==> config.mk <==
export PLATFORM = asap7
export DESIGN_NAME = ntt_sched_arb_flat
export DESIGN_NICKNAME = d
export VERILOG_FILES = /design/src/rtl/ntt_sched_pkg.sv /design/src/rtl/ntt_sched_arb_if.sv /design/src/rtl/ntt_rr_pick.sv /design/src/rtl/ntt_sched_arb.sv /design/src/flat_wrapper.sv
export SDC_FILE = /design/constraint.sdc
export NUM_CORES = 1
export LEC_CHECK = 0
export ABC_CLOCK_PERIOD_IN_PS = 170
export BUFFER_PORTS_ARGS = -buffer_cell BUFx2_ASAP7_75t_R
export CELL_PAD_IN_SITES_DETAIL_PLACEMENT = 1
export CELL_PAD_IN_SITES_GLOBAL_PLACEMENT = 1
export CORE_AREA = 1 1 7.7 7.9
export CORNER = BC
export CTS_CLUSTER_DIAMETER = 40
export DETAILED_ROUTE_END_ITERATION = 10
export DIE_AREA = 0 0 8.7 8.9
export MAX_ROUTING_LAYER = M5
export PLACE_DENSITY_LB_ADDON = 0.1
export RECOVER_POWER = 50
export SLEW_MARGIN = 20
export SYNTH_ARGS = -nofsm -noshare
export SYNTH_HDL_FRONTEND = slang
export SYNTH_SLANG_ARGS = --single-unit
==> constraint.sdc <==
# times in ps, capacitances in fF
create_clock -name clk -period 170 [get_ports clk]
set_input_delay 17 -clock clk [delete_from_list [all_inputs] [get_ports clk]]
set_output_delay 17 -clock clk [all_outputs]
set_load 5 [all_outputs]
==> src/rtl/ntt_sched_pkg.sv <==
// Shared definitions for the NTT core scheduler: FSM state encoding and default sizes.
package ntt_sched_pkg;

  localparam int DEF_NUM_REQ  = 4;
  localparam int DEF_REQ_ID_W = 2;
  localparam int WDOG_W       = 13;

  typedef enum logic [2:0] {
    S_IDLE  = 3'd0,
    S_SETUP = 3'd1,
    S_START = 3'd2,
    S_RUN   = 3'd3,
    S_DONE  = 3'd4
  } state_t;

endpackage

==> src/rtl/ntt_sched_arb_if.sv <==
// Requester/core handshake bundle for ntt_sched_arb; o_timeout exists only with NTT_SCHED_WDOG_EN.
interface ntt_sched_arb_if
  import ntt_sched_pkg::*;
#(
  parameter int NUM_REQ  = DEF_NUM_REQ,
  parameter int REQ_ID_W = DEF_REQ_ID_W
);
  logic [NUM_REQ-1:0]  i_req;
  logic [NUM_REQ-1:0]  o_gnt;
  logic [NUM_REQ-1:0]  o_done;
  logic [REQ_ID_W-1:0] o_sel;
  logic                o_ntt_start;
  logic                i_ntt_done;
  logic                o_busy;
`ifdef NTT_SCHED_WDOG_EN
  logic                o_timeout;
`endif

  modport master (
    output i_req, i_ntt_done,
    input  o_gnt, o_done, o_sel, o_ntt_start, o_busy
`ifdef NTT_SCHED_WDOG_EN
    , input o_timeout
`endif
  );

  modport slave (
    input  i_req, i_ntt_done,
    output o_gnt, o_done, o_sel, o_ntt_start, o_busy
`ifdef NTT_SCHED_WDOG_EN
    , output o_timeout
`endif
  );
endinterface

==> src/rtl/ntt_rr_pick.sv <==
// Combinational rotate-priority encoder: first set req bit scanning upward from ptr+1 (mod NUM_REQ).
module ntt_rr_pick
  import ntt_sched_pkg::*;
#(
  parameter int NUM_REQ  = DEF_NUM_REQ,
  parameter int REQ_ID_W = DEF_REQ_ID_W
) (
  input  logic [NUM_REQ-1:0]  req,
  input  logic [REQ_ID_W-1:0] ptr,
  output logic                valid,
  output logic [REQ_ID_W-1:0] index,
  output logic [NUM_REQ-1:0]  onehot
);

  logic [REQ_ID_W-1:0] cand_s;

  // Walk the rotated order; the first hit wins and later hits are masked by valid.
  always_comb begin
    valid  = 1'b0;
    index  = '0;
    onehot = '0;
    cand_s = '0;
    for (int i = 1; i <= NUM_REQ; i++) begin
      cand_s = REQ_ID_W'((int'(ptr) + i) % NUM_REQ);
      if (!valid && req[cand_s]) begin
        valid          = 1'b1;
        index          = cand_s;
        onehot[cand_s] = 1'b1;
      end else begin
        valid = valid;
      end
    end
  end

endmodule

==> src/rtl/ntt_sched_arb.sv <==
// Round-robin scheduler sharing one ntt_core among NUM_REQ requesters.
// Optional RUN watchdog with sticky o_timeout is enabled by NTT_SCHED_WDOG_EN.
module ntt_sched_arb
  import ntt_sched_pkg::*;
#(
  parameter int NUM_REQ      = DEF_NUM_REQ,
  parameter int REQ_ID_W     = DEF_REQ_ID_W,
  parameter int SETUP_CYCLES = 2
`ifdef NTT_SCHED_WDOG_EN
  ,
  parameter int WDOG_CYCLES  = 4096
`endif
) (
  input logic            clk,
  input logic            rst_n,
  ntt_sched_arb_if.slave bus
);

  state_t              state_r, state_s;
  logic [3:0]          cnt_r, cnt_s;
  logic [REQ_ID_W-1:0] ptr_r, ptr_s;
  logic [REQ_ID_W-1:0] sel_r, sel_s;
  logic [NUM_REQ-1:0]  gnt_r, gnt_s;
  logic [NUM_REQ-1:0]  done_r, done_s;
  logic                start_r, start_s;
  logic                busy_r, busy_s;
  logic                pick_valid_s;
  logic [REQ_ID_W-1:0] pick_idx_s;
  logic [NUM_REQ-1:0]  pick_oh_s;
`ifdef NTT_SCHED_WDOG_EN
  logic [WDOG_W-1:0]   wcnt_r, wcnt_s;
  logic                timeout_r, timeout_s;
`endif

  ntt_rr_pick #(
    .NUM_REQ  (NUM_REQ),
    .REQ_ID_W (REQ_ID_W)
  ) u_pick (
    .req    (bus.i_req),
    .ptr    (ptr_r),
    .valid  (pick_valid_s),
    .index  (pick_idx_s),
    .onehot (pick_oh_s)
  );

  // Next-state and next-output logic; outputs are derived from the next state so they register cleanly.
  always_comb begin
    state_s = state_r;
    cnt_s   = cnt_r;
    ptr_s   = ptr_r;
    sel_s   = sel_r;
    gnt_s   = gnt_r;
`ifdef NTT_SCHED_WDOG_EN
    wcnt_s    = wcnt_r;
    timeout_s = timeout_r;
`endif
    case (state_r)
      S_IDLE: begin
        if (pick_valid_s) begin
          sel_s   = pick_idx_s;
          gnt_s   = pick_oh_s;
          cnt_s   = 4'd0;
          state_s = S_SETUP;
        end else begin
          state_s = S_IDLE;
        end
      end
      S_SETUP: begin
        if (cnt_r == 4'(SETUP_CYCLES - 1)) begin
          state_s = S_START;
        end else begin
          cnt_s = cnt_r + 4'd1;
        end
      end
      S_START: begin
        state_s = S_RUN;
`ifdef NTT_SCHED_WDOG_EN
        wcnt_s  = '0;
`endif
      end
      S_RUN: begin
        if (bus.i_ntt_done) begin
          state_s = S_DONE;
`ifdef NTT_SCHED_WDOG_EN
        end else if (wcnt_r == WDOG_W'(WDOG_CYCLES)) begin
          state_s   = S_DONE;
          timeout_s = 1'b1;
        end else begin
          wcnt_s = wcnt_r + {{(WDOG_W-1){1'b0}}, 1'b1};
`else
        end else begin
          state_s = S_RUN;
`endif
        end
      end
      S_DONE: begin
        ptr_s   = sel_r;
        gnt_s   = '0;
        state_s = S_IDLE;
      end
      default: begin
        gnt_s   = '0;
        state_s = S_IDLE;
      end
    endcase
    start_s = (state_s == S_START);
    done_s  = (state_s == S_DONE) ? gnt_s : '0;
    busy_s  = (state_s != S_IDLE);
  end

  // State and registered outputs.
  always_ff @(posedge clk or negedge rst_n) begin
    if (!rst_n) begin
      state_r   <= S_IDLE;
      cnt_r     <= 4'd0;
      ptr_r     <= '0;
      sel_r     <= '0;
      gnt_r     <= '0;
      done_r    <= '0;
      start_r   <= 1'b0;
      busy_r    <= 1'b0;
`ifdef NTT_SCHED_WDOG_EN
      wcnt_r    <= '0;
      timeout_r <= 1'b0;
`endif
    end else begin
      state_r   <= state_s;
      cnt_r     <= cnt_s;
      ptr_r     <= ptr_s;
      sel_r     <= sel_s;
      gnt_r     <= gnt_s;
      done_r    <= done_s;
      start_r   <= start_s;
      busy_r    <= busy_s;
`ifdef NTT_SCHED_WDOG_EN
      wcnt_r    <= wcnt_s;
      timeout_r <= timeout_s;
`endif
    end
  end

  assign bus.o_gnt       = gnt_r;
  assign bus.o_done      = done_r;
  assign bus.o_sel       = sel_r;
  assign bus.o_ntt_start = start_r;
  assign bus.o_busy      = busy_r;
`ifdef NTT_SCHED_WDOG_EN
  assign bus.o_timeout   = timeout_r;
`endif

endmodule
==> src/flat_wrapper.sv <==
// flat-port wrapper written by rule: the top's interface ports become plain ports
module ntt_sched_arb_flat import ntt_sched_pkg::*;
#(
  parameter int NUM_REQ      = DEF_NUM_REQ,
  parameter int REQ_ID_W     = DEF_REQ_ID_W,
  parameter int SETUP_CYCLES = 2

)
  (clk, rst_n, bus_i_req, bus_i_ntt_done, bus_o_gnt, bus_o_done, bus_o_sel, bus_o_ntt_start, bus_o_busy);
  ntt_sched_arb_if #(.NUM_REQ(NUM_REQ), .REQ_ID_W(REQ_ID_W)) bus_i ();
  input logic clk;
  input logic rst_n;
  input wire logic [$bits(bus_i.i_req)-1:0] bus_i_req;
  input wire logic [$bits(bus_i.i_ntt_done)-1:0] bus_i_ntt_done;
  output wire logic [$bits(bus_i.o_gnt)-1:0] bus_o_gnt;
  output wire logic [$bits(bus_i.o_done)-1:0] bus_o_done;
  output wire logic [$bits(bus_i.o_sel)-1:0] bus_o_sel;
  output wire logic [$bits(bus_i.o_ntt_start)-1:0] bus_o_ntt_start;
  output wire logic [$bits(bus_i.o_busy)-1:0] bus_o_busy;
  assign bus_i.i_req = bus_i_req;
  assign bus_i.i_ntt_done = bus_i_ntt_done;
  assign bus_o_gnt = bus_i.o_gnt;
  assign bus_o_done = bus_i.o_done;
  assign bus_o_sel = bus_i.o_sel;
  assign bus_o_ntt_start = bus_i.o_ntt_start;
  assign bus_o_busy = bus_i.o_busy;
  ntt_sched_arb #(.NUM_REQ(NUM_REQ), .REQ_ID_W(REQ_ID_W), .SETUP_CYCLES(SETUP_CYCLES)) u_core (.clk(clk), .rst_n(rst_n), .bus(bus_i));
endmodule
==> impl_results.md, run 1 <==
- Status: finished clean
- Fmax: 5990 MHz
- Worst reg2reg path depth: 5
- Row Count: 25
- DRT Wirelength: 346 microns
- Bufs on Longest Clock Path: 2
- Critical R2R Capture: u_core.cnt_r[3]
- CP max stage delay: 53 ps
- #FFs+latches synth: 21
- Pre-CTS WS: 3.99 ps
- Layout cell share with drive strength beyond 1: between 30% and 40%
- Via density: ~5.5
- Ys async rst share: 100%
- Worst Path Max Fanout: 4
- Slowest stage cell on the critical path: DFFASRHQNx1
- Seq/Total Area, Yosys: a little under half
- Io pins: 19
- First-pass GRT wire length: 580 microns
- Endpoints failing hold: 0
- CTS Root Cell: BUFx2
- CTS tree: built
- Fin nets: 189
- Synth-to-Final Area Change: 29.5%
- Post-route clock period utilization: 98.3%
- Cells along the critical path: INVx1, OR3x1, OR4x1, XOR2x2, AND2x2
- Gate Count Post-Synth: 126
- Tmin final: 167 ps
- Max-slew violations: 0
- CP Depth: 5
- Power Dens Cells: 47,500 nW/um^2
- Pin count of the biggest net entering global routing: 13
- Worst clock skew: 2.61 ps
- WL/cell: 1.50 microns
- Clock tree sinks: 21
- DRC violations left: 0
- RSZ-0062 raised after global routing: true
- WP data required: 193 ps
- Clock-pin slew on the worst setup and hold paths: 27 ps
- YS warnings: 1
- DRT antenna net count: 0
- Setup Crit Path Kind: reg -> reg
- Main flop type after synthesis: DFFASRHQNx1
- Htree depth: 1
- Slew HR: 85.9%
- DR vias: 1,264
- Pre-antenna DRT Iters: 2
- Final HPWL DP: around 270 microns
- CP Launch Point: u_core.state_r[2]
- Critical Path Sink Type: flop
- Die W: 8.70 microns
- IO buf count: 18
- DIE AREA: 77.4 sq um
- Setup TNS: 0 ps
- Cell Area, Synth: 17.1 sq um
- Setup violations, final: 0
- Worst-margin pin slew: 45.3 ps
- Congestion Overflow GR: 0
- Setup slack, reg-to-reg: 3 ps
- Clock latency on the worst-skew pair: 35 ps
- Arrival time at the worst endpoint: 190 ps
- # Max-Cap Violations: 0
- Setup ws final: 2.93 ps
- Num CTS Buffers: 3
- Most frequent cells in the layout: BUFx2, INVx1, DFFASRHQNx1, TIEHIx1
- Critical Path Sink: u_core.cnt_r[3]
- GPL Wtd Cong: approximately 0.53
- Initial Util: 38.1%
- Core footprint: about 45 sq um
- Worst Hold Class: in -> async
- Leak: 10.8 nW
- CP bufs+invs: 1
- VDD IR max: 0.00814 V
- Worst path top cell family by delay: simple AND/OR/NAND/NOR gates
- Die Height: 8.90 microns
- Ant diodes: 0
- Iter 0 DRT Violations: 8
- Avg Synthesized Cell Area: ~0.14 sq um
- Commonest non-fill, non-tap cell in the layout: BUFx2
- Synth unique cells: 27
- Tot GR Track Use: 7.66%
- Vias in the first global route: 1,246
- CP startpoint kind: flop
- RR Startpoint: u_core.state_r[2]
-- worst min-delay path: stages --
cell	delay [ps]
BUFx2	10
BUFx2	12
BUFx2	22
-- cells by family after synthesis --
logic type      after synthesis  share of synthesized area [%]
compound gates               34                           20.6
xor+xnor                      1                          0.939
buf+inv                      30                           10.1
flops                        21                           46.6
other cells                   1                          0.256
simple gates                 39                           21.5
-- metrics by stage --
stage          power [mW]  cells  instance area [sq um]  hold slack, ps  utilization (%)
2_1_floorplan       0.787    146                   17.9          0.0965                -
3_3_place_gp        0.910    221                   21.2            28.1             47.3
3_5_place_dp        0.919    221                   21.2            28.9             47.3
4_1_cts              1.05    230                   22.0            1.28             49.1
5_1_grt              1.09    231                   22.1           0.964             49.3
6_report             1.05    231                   22.1            1.36             49.3
-- what timing repair did --
action / in CTS / in global routing
setup endpoints to repair: 1 / 4
setup buffers: 1 / 1
endpoints found under the hold margin: 22 / 0
hold buffers: 4 / 0
resized for setup: 0 / 0
-- synth_stat cells, types with 2 or more instances --
library cell   n  share of area [%]
NOR2x1         3                1.5
AND2x2         9                4.6
DFFASRHQNx1   21                 47
OR3x1          5                2.6
AND4x1         3                1.8
NAND2x1        7                3.6
BUFx2          2               0.85
OAI21x1        2                1.4
OA211x2        3                2.0
BUFx6f         3                2.6
OAI22x1        2                1.7
AND3x1         3                1.5
INVx1         24                6.1
OR2x2          2                1.0
OR4x1          2                1.2
AND2x4         2                1.7
OA21x2         9                5.4
AO21x1        15                7.7
-- power by group --
group	internal (mW)	switching, mW	total, mW
combinational	0.305	0.318	0.624
clock	0.0639	0.0586	0.122
sequential	0.256	0.0486	0.305
-- layer usage --
metal  GRT usage, %  wire (microns)  part of all wire (%)  vias up
M1                -               -                     -      500
M2             12.5             139                    40      712
M3             12.5             181                    52       42
M4             1.11              14                   4.0       10
M5             2.27              10                   2.9        0
M6                -               0                     0        0
M7                -               0                     0        -
-- worst min-delay path by stage --
stage	start	endpoint	slack, ps
floorplan	rst_n	u_core.bus.o_busy	0.1
global placement	rst_n	u_core.bus.o_done[3]	28
detailed placement	rst_n	u_core.bus.o_done[2]	29
CTS	rst_n	u_core.state_r[1]	1
global route	rst_n	u_core.cnt_r[0]	1
finish	rst_n	u_core.state_r[1]	1
-- sequential cells by signal, summed over array words and instances, names as in the netlist --
name,count
u_core.bus.o_done,4
u_core.bus.o_gnt,4
u_core.cnt_r,4
u_core.state_r,3
u_core.bus.o_sel,2
u_core.ptr_r,2
u_core.bus.o_busy,1
u_core.bus.o_ntt_start,1
-- final cells by class --
cell class,count,area [sq um]
inverters,24,1.05
repair buffers,37,2.92
flip-flops and latches,21,7.96
tie cells,21,0.919
well taps,50,1.46
fillers,342,22.7
multi-input cells,74,7.35
clock buffers,4,0.452
Note: power is estimated with default switching activity, not from simulation.
==> run 2: changes to the inputs <==
--- a/config.mk
+++ b/config.mk
@@ -5,18 +5,20 @@
 export SDC_FILE = /design/constraint.sdc
 export NUM_CORES = 1
 export LEC_CHECK = 0
+export ABC_AREA = 1
 export ABC_CLOCK_PERIOD_IN_PS = 170
 export BUFFER_PORTS_ARGS = -buffer_cell BUFx2_ASAP7_75t_R
 export CELL_PAD_IN_SITES_DETAIL_PLACEMENT = 1
 export CELL_PAD_IN_SITES_GLOBAL_PLACEMENT = 1
-export CORE_AREA = 1 1 7.7 7.9
+export CORE_AREA = 1 1 8.5 8.7
 export CORNER = BC
 export CTS_CLUSTER_DIAMETER = 40
 export DETAILED_ROUTE_END_ITERATION = 10
-export DIE_AREA = 0 0 8.7 8.9
+export DIE_AREA = 0 0 9.5 9.7
 export MAX_ROUTING_LAYER = M5
 export PLACE_DENSITY_LB_ADDON = 0.1
 export RECOVER_POWER = 50
+export SKIP_CTS_REPAIR_TIMING = 1
 export SLEW_MARGIN = 20
 export SYNTH_ARGS = -nofsm -noshare
 export SYNTH_HDL_FRONTEND = slang
==> run 2 against run 1 <==
  * The run now ends with negative setup slack unresolved
  * Largest power group unchanged
  * Die area is 19% higher
  * Sequential share of layout area is 10 points lower
  * Total power is 67% higher
  * Sequential power is 2% lower
==> impl_results.md, run 2 <==
- Status: finished with violations (was finished clean)
- Failing checks: negative setup slack
- Most numerous cell in the Yosys netlist: INVx1 (unchanged)
- First-pass GRT wire length: 787 microns (was 580 microns)
- DRT antenna net count: 0 (unchanged)
- Avg Synthesized Cell Area: 0.124 sq um (was 0.136 sq um)
- Most frequent cells in the layout: BUFx3, INVx1, NOR2x1 (was BUFx2, INVx1, DFFASRHQNx1, TIEHIx1)
- Power Dens Cells: 56,300 nW/um^2 (was 47,500 nW/um^2)
- Ant diodes: 0 (unchanged)
- Setup violations, final: 16 (was 0)
- Setup Crit Path Kind: reg -> reg (unchanged)
- Endpoints failing hold: 0 (unchanged)
- DRT Wirelength: 476 microns (was 346 microns)
- DIE AREA: 92.2 sq um (was 77.4 sq um)
- Core footprint: 56.3 sq um (was 44.8 sq um)
- IO buf count: 18 (unchanged)
- #FFs+latches synth: 21 (unchanged)
- Dominant cell type by area after synthesis: DFFASRHQNx1 (unchanged)
- Iter 0 DRT Violations: 28 (was 8)
- Die Height: 9.70 microns (was 8.90 microns)
- Tmin final: 222 ps (was 167 ps)
- Worst Hold Class: in -> reg (was in -> async)
- Cell Area, Synth: 22.6 sq um (was 17.1 sq um)
- Critical Path Sink Type: flop (unchanged)
- Num CTS Buffers: 3 (unchanged)
- Commonest non-fill, non-tap cell in the layout: BUFx3 (was BUFx2)
- Dpl cell area: 29.7 sq um (was 21.2 sq um)
- VDD IR max: 0.0110 V (was 0.00814 V)
- YS warnings: 1 (unchanged)
- Synth top cells by count: INVx1, NOR2x1, NAND2x1 (was INVx1, DFFASRHQNx1, AO21x1)
- M3 WL post-DR: 247 microns (was 181 microns)
- Arrival time at the worst endpoint: 247 ps (was 190 ps)
- CTS Root Cell: BUFx2 (unchanged)
- Fin nets: 278 (was 189)
- Congestion Overflow GR: 0 (unchanged)
- WL/cell: 1.46 microns (was 1.50 microns)
- Setup TNS: -727 ps (was 0 ps)
- Ys async rst share: 100% (unchanged)
- WL M2: 197 microns (was 139 microns)
- Top layer in use: M5 (unchanged)
- Row Count: 28 (was 25)
- Bufs on Longest Clock Path: 2 (unchanged)
- Gate Count Post-Synth: 182 (was 126)
- WP data required: 194 ps (was 193 ps)
- Htree depth: 1 (unchanged)
- Max-slew violations: 0 (unchanged)
- Tot GR Track Use: 8.51% (was 7.66%)
- Pre-antenna DRT Iters: 2 (unchanged)
- Pin count of the biggest net entering global routing: 22 (was 13)
- CTS tree: built (unchanged)
- Worst Path Max Fanout: 5 (was 4)
- Leak: 16.8 nW (was 10.8 nW)
- Setup ws final: -52.4 ps (was 2.93 ps)
- Post-route clock period utilization: 131% (was 98.3%)
- # Max-Cap Violations: 0 (unchanged)
- Fmax: 4500 MHz (was 5990 MHz)
- Slew HR: 78.6% (was 85.9%)
- DR vias: 1,731 (was 1,264)
- Main flop type after synthesis: DFFASRHQNx1 (unchanged)
- Synth-to-Final Area Change: 38.2% (was 29.5%)
- DRC violations left: 0 (unchanged)
- Initial Util: 40.1% (was 38.1%)
- Layout cell share with drive strength beyond 1: 32.6% (was 38.7%)
- Clock tree sinks: 21 (unchanged)
- Post-Layout Inst Area: 31.2 sq um (was 22.1 sq um)
- Synth unique cells: 22 (was 27)
- M4 wire len: 22 microns (was 14 microns)
- Worst-margin pin slew: 68.6 ps (was 45.3 ps)
- Seq/Total Area, Yosys: 35.3% (was 46.6%)
- Worst clock skew: 3.06 ps (was 2.61 ps)
- Clock latency on the worst-skew pair: 37 ps (was 35 ps)
- Via density: 5.31 (was 5.47)
- Smallest hold slack: 2.84 ps (was 1.36 ps)
- Top cell type's share of synthesized area: 35.3% (was 46.6%)
- CP startpoint kind: flop (unchanged)
- Vias in the first global route: 1,726 (was 1,246)
- Layout fillers: 438 (was 342)
- GPL Wtd Cong: 0.553 (was 0.528)
- Io pins: 19 (unchanged)
- Die W: 9.50 microns (was 8.70 microns)
- RSZ-0062 raised after global routing: true (unchanged)
- Final HPWL DP: 395 microns (was 268 microns)
- Synth top area cells: DFFASRHQNx1, NOR2x1, NAND2x1, OAI21x1, AOI21x1 (was DFFASRHQNx1, AO21x1, INVx1, OA21x2, AND2x2)
- Clock-pin slew on the worst setup and hold paths: 31 ps (was 27 ps)
==> run 2: report_power, final <==
part	leakage [nW]	internal [mW]	switching (mW)
Clock	0.196	0.0284	0.0677
Sequential	2.28	0.254	0.0448
Combinational	14.4	0.581	0.780
Total	16.8	0.864	0.893
==> run 2: final timing paths <==
| path | startpoint | endpoint | slack (ps) | depth (start not counted) |
|---|---|---|---|---|
| setup / recovery | u_core.ptr_r[1] | u_core.bus.o_done[2] | -52 | 10 |
| setup reg to reg | u_core.ptr_r[1] | u_core.bus.o_done[2] | -52 | 10 |
| hold / removal | bus_i_ntt_done | u_core.state_r[2] | 3 | 3 |
| min in group asynchronous | rst_n | u_core.cnt_r[2] | 6 | 3 |
| hold reg to reg | u_core.cnt_r[3] | u_core.cnt_r[3] | 45 | 1 |
| max in group asynchronous | rst_n | u_core.bus.o_done[0] | 146 | 3 |
==> run 2: cells by family after synthesis <==
| group | Yosys count | synth area share, % |
|---|---|---|
| AO/OA/AOI/OAI | 40 | 19.5 |
| XOR/XNOR | 2 | 1.49 |
| buffers and inverters | 39 | 9.56 |
| flip-flops | 21 | 35.3 |
| other | 1 | 0.194 |
| AND/OR/NAND/NOR | 79 | 34.0 |
==> run 2: layout make-up <==
type                    count  area [sq um]  area share, %
clock buffers               3         0.219          0.701
clock inverters             1        0.0875          0.281
flip-flops and latches     21          7.96           25.5
multi-input cells         121          12.9           41.4
well taps                  56          1.63           5.24
repair buffers             67          5.85           18.7
tie cells                  21         0.919           2.95
inverters                  36          1.60           5.14
==> run 2: layer usage <==
metal  track usage, %  up-vias
M7                  -        -
M6                  -        0
M5               1.26        0
M4               1.49       14
M3               13.2       48
M2               15.8      955
M1                  -      714
==> run 2: stage by stage <==
stage | utilization (%) | std cells | worst slack (ps) | power (mW)
5_1_grt | 55.4 | 326 | -59.0 | 1.83
3_3_place_gp | 52.6 | 314 | -45.2 | 1.58
3_5_place_dp | 52.6 | 314 | -49.9 | 1.59
2_1_floorplan | - | 202 | -75.0 | 1.22
6_report | 55.4 | 326 | -52.4 | 1.76
4_1_cts | 53.2 | 318 | -51.9 | 1.69
==> run 2: worst max-delay path, cell delays in order, from the launching register on <==
cell and delay, ps:
DFFASRHQNx1 62, BUFx3 25, NOR3x2 11, NOR2x1 13, NAND2x2 13, NOR2x2 14, AND2x4 18, AOI21x1 11
BUFx6f 17, OAI21x1 13, AOI21x1 10
==> run 3: changes to the inputs <==
--- a/config.mk
+++ b/config.mk
@@ -8,7 +8,7 @@
 export ABC_AREA = 1
 export ABC_CLOCK_PERIOD_IN_PS = 170
 export BUFFER_PORTS_ARGS = -buffer_cell BUFx2_ASAP7_75t_R
-export CELL_PAD_IN_SITES_DETAIL_PLACEMENT = 1
+export CELL_PAD_IN_SITES_DETAIL_PLACEMENT = 0
 export CELL_PAD_IN_SITES_GLOBAL_PLACEMENT = 1
 export CORE_AREA = 1 1 8.5 8.7
 export CORNER = BC
@@ -18,6 +18,7 @@
 export MAX_ROUTING_LAYER = M5
 export PLACE_DENSITY_LB_ADDON = 0.1
 export RECOVER_POWER = 50
+export SETUP_SLACK_MARGIN = 10.0
 export SKIP_CTS_REPAIR_TIMING = 1
 export SLEW_MARGIN = 20
 export SYNTH_ARGS = -nofsm -noshare
==> run 3 against run 2 <==
  * The run still ends with negative setup slack unresolved
  * Fmax hardly changed
  * Clock skew about the same
  * Utilization is 0.16 points lower
  * Non-clock buffer count decreased by 1
  * Flip-flop and latch count is the same
  * Critical endpoint unchanged
  * Highest routed layer unchanged
==> impl_results.md, run 3 (synthesized netlist as in run 2, its figures left out) <==
- Status: finished with violations (unchanged)
- Failing checks: negative setup slack (unchanged)
- Via density: 5.26 (was 5.31)
- Core footprint: 56.3 sq um (unchanged)
- Clock tree sinks: 21 (unchanged)
- Initial Util: 40.1% (unchanged)
- CP startpoint kind: flop (unchanged)
- Power Total: 1.75 mW (was 1.76 mW)
- # Max-Cap Violations: 0 (unchanged)
- Worst-margin pin slew: 68.8 ps (was 68.6 ps)
- RSZ-0062 raised after global routing: true (unchanged)
- Cell repeated most along the worst path: OAI21x1 (was AOI21x1)
- Most frequent cells in the layout: BUFx3, INVx1, NOR2x1 (unchanged)
- Fin nets: 277 (was 278)
- Setup Crit Path Kind: reg -> reg (unchanged)
- Max-slew violations: 0 (unchanged)
- Post-route clock period utilization: 131% (about the same)
- Clock Power Share: 5.5% (about the same)
- CP bufs+invs: 4 (was 2)
- Pre-antenna DRT Iters: 2 (unchanged)
- Combinational share of power: 77.4% (was 77.5%)
- First-pass GRT wire length: 727 microns (was 787 microns)
- WL/cell: 1.35 microns (was 1.46 microns)
- Endpoints failing hold: 0 (unchanged)
- DRT antenna net count: 0 (unchanged)
- Die W: 9.50 microns (unchanged)
- Die Height: 9.70 microns (unchanged)
- Switching power share of the total: 50.8% (about the same)
- Worst clock skew: 3.04 ps (was 3.06 ps)
- DRT Wirelength: 438 microns (was 476 microns)
- Iter 0 DRT Violations: 21 (was 28)
- Bufs on Longest Clock Path: 2 (unchanged)
- CTS Root Cell: BUFx2 (unchanged)
- Layout cell share with drive strength beyond 1: 32.7% (was 32.6%)
- Internal power: 861 uW (was 864 uW)
- Power Dens Cells: 56,300 nW/um^2 (about the same)
- WL M2: 186 microns (was 197 microns)
- Tmin final: 222 ps (about the same)
- Tot GR Track Use: 7.88% (was 8.51%)
- Fmax: 4500 MHz (about the same)
- Clock-pin slew on the worst setup and hold paths: 31 ps (about the same)
- Synth-to-Final Area Change: 37.8% (was 38.2%)
- Slowest stage cell on the critical path: DFFASRHQNx1 (unchanged)
- Setup violations, final: 16 (unchanged)
- Worst Path Max Fanout: 6 (was 5)
- Cells along the critical path: BUFx6f, XOR2x1, BUFx3, OAI21x1, OAI21x1, INVx2, BUFx3, NAND3x1, NOR2x1, OAI21x1, AOI21x1 (was BUFx3, NOR3x2, NOR2x1, NAND2x2, NOR2x2, AND2x4, AOI21x1, BUFx6f, OAI21x1, AOI21x1)
- DIE AREA: 92.2 sq um (unchanged)
- Vias in the first global route: 1,675 (was 1,726)
- Num CTS Buffers: 3 (unchanged)
- CTS tree: built (unchanged)
- M3 WL post-DR: 215 microns (was 247 microns)
- Worst path top cell family by delay: buffers and inverters (was simple AND/OR/NAND/NOR gates)
- VDD IR max: 0.00959 V (was 0.0110 V)
- Row Count: 28 (unchanged)
- Switching power: 889 uW (was 893 uW)
- Pin count of the biggest net entering global routing: 22 (unchanged)
- Ant diodes: 0 (unchanged)
- DRC violations left: 0 (unchanged)
- Critical Path Sink Type: flop (unchanged)
- Final HPWL DP: 360 microns (was 395 microns)
- Layout Utilization: 55.2% (was 55.4%)
- Flop pwr share: 17.2% (was 17.0%)
- Io pins: 19 (unchanged)
- WP data required: 194 ps (about the same)
- DR vias: 1,708 (was 1,731)
- Setup ws final: -52.4 ps (about the same)
- Commonest non-fill, non-tap cell in the layout: BUFx3 (unchanged)
- Htree depth: 1 (unchanged)
- CP max stage delay: 52 ps (was 62 ps)
- M4 wire len: 24 microns (was 22 microns)
- IO buf count: 18 (unchanged)
- Congestion Overflow GR: 0 (unchanged)
- Clock latency on the worst-skew pair: 37 ps (about the same)
- Arrival time at the worst endpoint: 246 ps (was 247 ps)
- GPL Wtd Cong: 0.553 (unchanged)
- Worst Hold Class: in -> reg (unchanged)
- Leak: 16.8 nW (about the same)
- Slew HR: 78.5% (was 78.6%)
==> run 3: layout make-up <==
cell class                      instances  area [sq um]
Clock inverter                          1        0.0875
Fill cell                             337          25.2
Clock buffer                            3         0.219
Inverter                               36          1.62
Tie cell                               21         0.919
Multi-Input combinational cell        121          12.9
Sequential cell                        21          7.96
Timing Repair Buffer                   66          5.74
Tap cell                               56          1.63
==> run 3: per-stage QoR <==
stage                     hold WS [ps]  TNS, ps  setup slack [ps]  instances  area [sq um]
after global placement            28.0     -639             -45.2        314          29.7
final                             4.31     -740             -52.4        325          31.1
after CTS                        -15.1     -750             -52.7        318          30.0
after detailed placement          28.5     -685             -50.5        314          29.7
after global routing              2.84     -835             -58.4        325          31.1
after floorplan                 0.0965    -1094             -75.0        202          23.4
==> run 3: path summary, 6_finish.rpt <==
kind                            cells past startpoint                    to  slack, ps       startpoint
worst max-delay path                               11  u_core.bus.o_done[2]        -52  u_core.ptr_r[0]
min in group asynchronous                           3       u_core.cnt_r[2]          7            rst_n
max in group asynchronous                           3  u_core.bus.o_done[0]        146            rst_n
worst min register to register                      1       u_core.cnt_r[3]         45  u_core.cnt_r[3]
worst min-delay path                                3     u_core.state_r[2]          4   bus_i_ntt_done
worst max register to register                     11  u_core.bus.o_done[2]        -52  u_core.ptr_r[0]
==> run 3: per-layer routing <==
layer / vias up / global-route usage, % / share of wire (%)
M5: 0 / 1.39 / 2.5
M3: 48 / 12.0 / 49
M2: 935 / 14.4 / 42
M1: 712 / - / -
M4: 13 / 1.62 / 5.5
M6: 0 / - / 0
M7: - / - / 0
==> run 3: tightest hold or removal path, stage by stage <==
cell    delay, ps
BUFx2          10
BUFx2          13
AND3x1         15
==> run 3: power by group through the flow <==
stage,Sequential (mW),Clock [mW],Combinational [mW]
6_report,0.301,0.0955,1.35
5_1_grt,0.304,0.101,1.41
4_1_cts,0.300,0.0975,1.28
3_5_place_dp,0.305,0,1.28
3_3_place_gp,0.302,0,1.27
2_1_floorplan,0.299,0,0.921
